<file path="config.mk">
export PLATFORM = asap7
export DESIGN_NAME = axi4_w_order_router
export DESIGN_NICKNAME = d
export VERILOG_FILES = /design/src/rtl/axi4_w_order_router.sv
export SDC_FILE = /design/constraint.sdc
export NUM_CORES = 1
export LEC_CHECK = 0
export ABC_CLOCK_PERIOD_IN_PS = 490
export BUFFER_PORTS_ARGS = -buffer_cell BUFx2_ASAP7_75t_R
export CAP_MARGIN = 20
export CORE_ASPECT_RATIO = 1.75
export CORE_UTILIZATION = 35
export CORNER = TC
export CTS_BUF_LIST = BUFx4_ASAP7_75t_R BUFx8_ASAP7_75t_R
export DETAILED_ROUTE_END_ITERATION = 7
export GPL_TIMING_DRIVEN = 0
export PLACE_DENSITY = 0.69
export SYNTH_ARGS = -nofsm -noshare
export SYNTH_HDL_FRONTEND = slang
export SYNTH_SLANG_ARGS = --single-unit
export TNS_END_PERCENT = 30
</file>
<file path="constraint.sdc">
# times in ps, capacitances in fF
create_clock -name ACLK -period 490 [get_ports ACLK]
set_clock_uncertainty 15 [all_clocks]
set_input_delay 98 -clock ACLK [delete_from_list [all_inputs] [get_ports ACLK]]
set_output_delay 98 -clock ACLK [all_outputs]
set_load 2 [all_outputs]
</file>
<file path="src/rtl/axi4_w_order_router.sv">
// W-channel order router for one slave port of the AXI4 crossbar.
//
// AW handshakes won at this slave are recorded as {master, len} in a small order FIFO.
// W beats are forwarded from the master at the FIFO head, one full burst at a time.
// The slave WLAST comes from a beat counter compared against the recorded AWLEN. A master
// whose own WLAST disagrees with that counter is reported on err_wlast.
//
// Ports:
//   ACLK, ARESET          clock and synchronous active-high reset
//   aw_push/master/len    AW handshake to this slave: winning master and its AWLEN
//   aw_order_ready        order FIFO has room; slave AWVALID must be held low when 0
//   m_w*                  packed per-master W channels, master i at slice i
//   s_w*                  slave W channel
//   fifo_count            occupied order-FIFO entries
//   err_wlast             one-cycle pulse after a beat whose master WLAST was wrong
//   err_overflow          sticky flag: aw_push arrived while the FIFO was full
module axi4_w_order_router #(
  parameter int unsigned MASTER_NUM  = 4,
  parameter int unsigned DATA_WIDTH  = 64,
  parameter int unsigned W_BUF_DEPTH = 2,
  localparam int unsigned MID_W  = (MASTER_NUM > 1) ? $clog2(MASTER_NUM) : 1,
  localparam int unsigned CNT_W  = $clog2(W_BUF_DEPTH + 1),
  localparam int unsigned STRB_W = DATA_WIDTH / 8
) (
  input  logic                           ACLK,
  input  logic                           ARESET,
  input  logic                           aw_push,
  input  logic [MID_W-1:0]               aw_master,
  input  logic [7:0]                     aw_len,
  output logic                           aw_order_ready,
  input  logic [MASTER_NUM*DATA_WIDTH-1:0] m_wdata,
  input  logic [MASTER_NUM*STRB_W-1:0]   m_wstrb,
  input  logic [MASTER_NUM-1:0]          m_wlast,
  input  logic [MASTER_NUM-1:0]          m_wvalid,
  output logic [MASTER_NUM-1:0]          m_wready,
  output logic [DATA_WIDTH-1:0]          s_wdata,
  output logic [STRB_W-1:0]              s_wstrb,
  output logic                           s_wlast,
  output logic                           s_wvalid,
  input  logic                           s_wready,
  output logic [CNT_W-1:0]               fifo_count,
  output logic                           err_wlast,
  output logic                           err_overflow
);

  localparam int unsigned PTR_W = (W_BUF_DEPTH > 1) ? $clog2(W_BUF_DEPTH) : 1;

  typedef enum logic [0:0] {StIdle, StRoute} state_e;

  state_e             state_q, state_d;
  logic [PTR_W-1:0]   wr_ptr_q, wr_ptr_d;
  logic [PTR_W-1:0]   rd_ptr_q, rd_ptr_d;
  logic [CNT_W-1:0]   count_q, count_d;
  logic [7:0]         beat_cnt_q, beat_cnt_d;
  logic               err_wlast_q, err_wlast_d;
  logic               err_ovf_q, err_ovf_d;

  // Order FIFO storage; only pointers and count carry reset state.
  logic [MID_W-1:0]   mst_q [W_BUF_DEPTH];
  logic [7:0]         len_q [W_BUF_DEPTH];

  logic [MID_W-1:0]   head_mst;
  logic [7:0]         head_len;
  logic               push_en;
  logic               beat_acc;
  logic               is_last;
  logic               pop;

  function automatic logic [PTR_W-1:0] ptr_inc(input logic [PTR_W-1:0] ptr);
    if (ptr == PTR_W'(W_BUF_DEPTH - 1)) begin
      return '0;
    end
    return ptr + PTR_W'(1);
  endfunction

  assign head_mst       = mst_q[rd_ptr_q];
  assign head_len       = len_q[rd_ptr_q];
  // No bypass: a pop in this cycle does not free a slot for a push in this cycle.
  assign aw_order_ready = (count_q != CNT_W'(W_BUF_DEPTH));
  assign push_en        = aw_push && aw_order_ready;
  assign is_last        = (beat_cnt_q == head_len);
  assign beat_acc       = s_wvalid && s_wready;
  assign pop            = beat_acc && is_last;

  assign fifo_count   = count_q;
  assign err_wlast    = err_wlast_q;
  assign err_overflow = err_ovf_q;

  // Combinational W routing from the head master.
  always_comb begin
    s_wvalid = 1'b0;
    s_wdata  = '0;
    s_wstrb  = '0;
    s_wlast  = 1'b0;
    m_wready = '0;
    if (state_q == StRoute) begin
      s_wvalid = m_wvalid[head_mst];
      if (s_wvalid) begin
        s_wdata = m_wdata[head_mst*DATA_WIDTH +: DATA_WIDTH];
        s_wstrb = m_wstrb[head_mst*STRB_W +: STRB_W];
      end
      s_wlast            = s_wvalid && is_last;
      m_wready[head_mst] = s_wready;
    end
  end

  // Next-state: FIFO pointers/count, beat counter, error flags, FSM.
  always_comb begin
    wr_ptr_d    = wr_ptr_q;
    rd_ptr_d    = rd_ptr_q;
    count_d     = count_q;
    beat_cnt_d  = beat_cnt_q;
    err_wlast_d = 1'b0;
    err_ovf_d   = err_ovf_q | (aw_push && !aw_order_ready);
    state_d     = state_q;

    if (push_en) begin
      wr_ptr_d = ptr_inc(wr_ptr_q);
    end
    if (pop) begin
      rd_ptr_d = ptr_inc(rd_ptr_q);
    end

    unique case ({push_en, pop})
      2'b10:   count_d = count_q + CNT_W'(1);
      2'b01:   count_d = count_q - CNT_W'(1);
      default: count_d = count_q;
    endcase

    if (beat_acc) begin
      // Burst boundary follows the counter; master WLAST is only checked.
      beat_cnt_d  = is_last ? 8'd0 : beat_cnt_q + 8'd1;
      err_wlast_d = (m_wlast[head_mst] != is_last);
    end

    unique case (state_q)
      StIdle: begin
        if (push_en) begin
          state_d = StRoute;
        end
      end
      StRoute: begin
        if (pop && (count_d == '0)) begin
          state_d = StIdle;
        end
      end
      default: state_d = StIdle;
    endcase
  end

  always_ff @(posedge ACLK) begin
    if (ARESET) begin
      state_q     <= StIdle;
      wr_ptr_q    <= '0;
      rd_ptr_q    <= '0;
      count_q     <= '0;
      beat_cnt_q  <= '0;
      err_wlast_q <= 1'b0;
      err_ovf_q   <= 1'b0;
    end else begin
      state_q     <= state_d;
      wr_ptr_q    <= wr_ptr_d;
      rd_ptr_q    <= rd_ptr_d;
      count_q     <= count_d;
      beat_cnt_q  <= beat_cnt_d;
      err_wlast_q <= err_wlast_d;
      err_ovf_q   <= err_ovf_d;
    end
  end

  always_ff @(posedge ACLK) begin
    if (push_en) begin
      mst_q[wr_ptr_q] <= aw_master;
      len_q[wr_ptr_q] <= aw_len;
    end
  end

endmodule

</file>
==> impl_metrics.env <==
export IMPL_slew_headroom=0.7524
export IMPL_syn_to_final_growth_pct=54.36
export IMPL_drive_above_1_share=0.7446
export IMPL_crit_path_end="s_wdata[9]"
export IMPL_root_buffer="BUFx4"
export IMPL_grtUsagem3=0.2491
export IMPL_syn_area_per_cell_sq_um=0.1025
export IMPL_finalInstanceArea_sq_um=110.7
export IMPL_cts_tree="built"
export IMPL_htreeDepth=2
export IMPL_final_setup_viol_count=0
export IMPL_num_rows=69
export IMPL_initial_core_util=0.3582
export IMPL_grt_max_degree=12
export IMPL_pin_count=393
export IMPL_place_area_sq_um=104.3
export IMPL_powerDensity_nw_per_um2=10810
export IMPL_ff2ff_path_depth=10
export IMPL_synth_seq_cells=36
export IMPL_track_usage=0.1280
export IMPL_ir_worst_vdd_mv=3.725
export IMPL_path_max_fanout=11
export IMPL_ys_warn_count=1
export IMPL_cts_clk_slew_worst_paths_ps=21
export IMPL_place_congestion=0.5921
export IMPL_hold_ws_ps=50.22
export IMPL_worst_pin_slew_ps=79.22
export IMPL_crit_type="reg -> out"
export IMPL_syn_nets=1010
export IMPL_dp_cells=1230
export IMPL_synth_seq_area_share=0.1464
export IMPL_die_area_sq_um=268.4
export IMPL_leakagePower_nw=113.1
export IMPL_multi_input_area_sq_um=56.28
export IMPL_hpwl_microns=2569
export IMPL_wl_per_cell_microns=2.418
export IMPL_synth_top_area_frac=0.2830
export IMPL_synth_area_top_cells="AND2x2, DFFHQNx1, OA211x2, AO21x1, OR3x1"
export IMPL_finalWorstPathRequiredPeriod_ps=489.9
export IMPL_fin_crit_sh=0.9998
export IMPL_nets=1422
export IMPL_yosysTopAreaCell="AND2x2"
export IMPL_overflow=0
export IMPL_max_cap_violations=0
export IMPL_portBuffers=392
export IMPL_clk_latency_ps=55
export IMPL_netlist_instances=700
export IMPL_first_global_vias=7800
export IMPL_r2r_setup_slack_ps=109
export IMPL_crit_required_ps=377
export IMPL_ant_nets=0
export IMPL_numCtsBuffers=5
export IMPL_grt_first_pass_wirelength_microns=4345
export IMPL_r2r_end="beat_cnt_q[1]$_SDFFE_PP0P_"
export IMPL_clock_sinks=36
export IMPL_m4_usage=0.06203
export IMPL_dieHeight_microns=20.94
export IMPL_synthesis_area_sq_um=71.72
export IMPL_hold_viol_final=0
export IMPL_first_pass_iters=4
export IMPL_num_vias=8253
export IMPL_fill_cells=1218
export IMPL_drt_iter0_drc=122
export IMPL_status="finished clean"
export IMPL_hp_class="reg -> reg"
export IMPL_rsz0062_at_grt="true"
export IMPL_grt_use_m2=0.2464
export IMPL_cp_start_kind="register"
export IMPL_routed_wl_microns=3023
export IMPL_max_freq_mhz=2041
export IMPL_core_sq_um=200.2
export IMPL_antennaDiodeCount=0
export IMPL_final_cells=1250
export IMPL_ys_types=27
export IMPL_chipWidth_microns=12.82
export IMPL_endpoint_kind="primary output"
export IMPL_drcViolationCount=0
export IMPL_grt_busiest_layer="M3"
export IMPL_regArea_sq_um=10.51
export IMPL_timing_final_max_slew_violations=0
export IMPL_hold_start="len_q[0][0]$_DFFE_PP_"
export IMPL_cts_path_max_buffers=2
export IMPL_crit_arrival_ps=377
export IMPL_post_drt_via_cell_ratio=6.602
[metrics by stage]
step | TNS [ps] | power [mW] | setup slack, ps | util
global placement | 0 | 1.036 | 3.418 | 0.5211
CTS | -66.42 | 1.140 | -5.643 | 0.5365
global route | -437.6 | 1.239 | -10.10 | 0.5530
finish | 0 | 1.197 | 0.09301 | 0.5530
floorplan | 0 | 0.8544 | 64.91 | -
detailed placement | 0 | 1.039 | 2.774 | 0.5211
[per-layer routing]
| metal | up-vias | wire [microns] |
|---|---|---|
| M4 | 224 | 458 |
| M7 | - | 0 |
| M2 | 4097 | 926 |
| M6 | 0 | 0 |
| M1 | 3236 | - |
| M5 | 0 | 306 |
| M3 | 696 | 1331 |
[synthesized netlist by cell type]
library cell	count
AND2x2	232
AND2x4	1
AND3x1	17
AND4x1	4
AND5x1	1
AO211x2	2
AO21x1	90
AOI21x1	3
BUFx2	62
BUFx6f	2
DFFHQNx1	36
INVx1	15
INVx3	1
NAND2x1	22
NOR2x1	3
OA211x2	74
OA21x2	20
OA31x2	1
OAI21x1	8
OR2x2	4
OR3x1	79
OR3x2	1
OR4x1	6
OR5x1	1
XNOR2x1	2
XNOR2x2	3
XOR2x2	10
[critical path: stages (launching register included)]
cell	delay (ps)
DFFHQNx2	76
BUFx6f	28
AND3x1	17
AO21x1	23
AO211x2	30
OA21x2	28
BUFx6f	22
BUFx6f	25
OA211x2	38
BUFx2	25
[sequential cells by signal (all words and copies together), names as in the netlist, named ones only]
register,count
beat_cnt_q,8
err_overflow,1
err_wlast,1
fifo_count,2
len_q,16
mst_q,4
rd_ptr_q,1
state_q,1
wr_ptr_q,1
[report_power, final]
group	switching (mW)	internal, mW
Combinational	0.424	0.555
Clock	0.0280	0.0321
Sequential	0.0197	0.138
[what timing repair did]
action,in CTS,in global routing
gates cloned,3,2
hold buffers,0,0
setup buffers,3,5
setup endpoints to repair,72,73
pin swaps,1,8
gates resized for setup,62,66
[placed cells by master, fill, tap and decap left out, types with 7 or more instances in the layout]
cell and count:
INVx1 15, AND2x2 223, AO21x1 89, NAND2x1 22
AND2x4 10, BUFx2 401, BUFx12f 7, OA211x2 74
OAI21x1 8, AND3x1 17, BUFx6f 31, OA21x2 20
XOR2x2 10, BUFx3 27, OR3x1 79, DFFHQNx1 35
[worst min-delay path by stage]
stage | to | cells past startpoint
floorplan | len_q[0][0]$_DFFE_PP_ | 2
CTS | len_q[1][6]$_DFFE_PP_ | 2
finish | len_q[0][0]$_DFFE_PP_ | 2
global route | len_q[0][0]$_DFFE_PP_ | 2
global placement | len_q[0][2]$_DFFE_PP_ | 2
detailed placement | len_q[0][0]$_DFFE_PP_ | 2
[cell families (layout without fill, tap and decap cells)]
logic type | Yosys count | in the layout | share of synthesized area
AOI/OAI and AO/OA | 198 | 198 | 0.2860
xor gates and xnor gates | 15 | 15 | 0.03395
buffers and inverters | 80 | 492 | 0.07725
DFF | 36 | 36 | 0.1464
and+or+nand+nor | 371 | 371 | 0.4564
[layout make-up]
| type | count | area share |
|---|---|---|
| inverter | 16 | 0.006585 |
| sequential | 36 | 0.09496 |
| tap | 138 | 0.03635 |
| timing repair buffer | 405 | 0.2837 |
| buffer | 64 | 0.06229 |
| multi-input combinational | 584 | 0.5084 |
| clock buffer | 7 | 0.007770 |
Power figures use the tool's default switching activity.
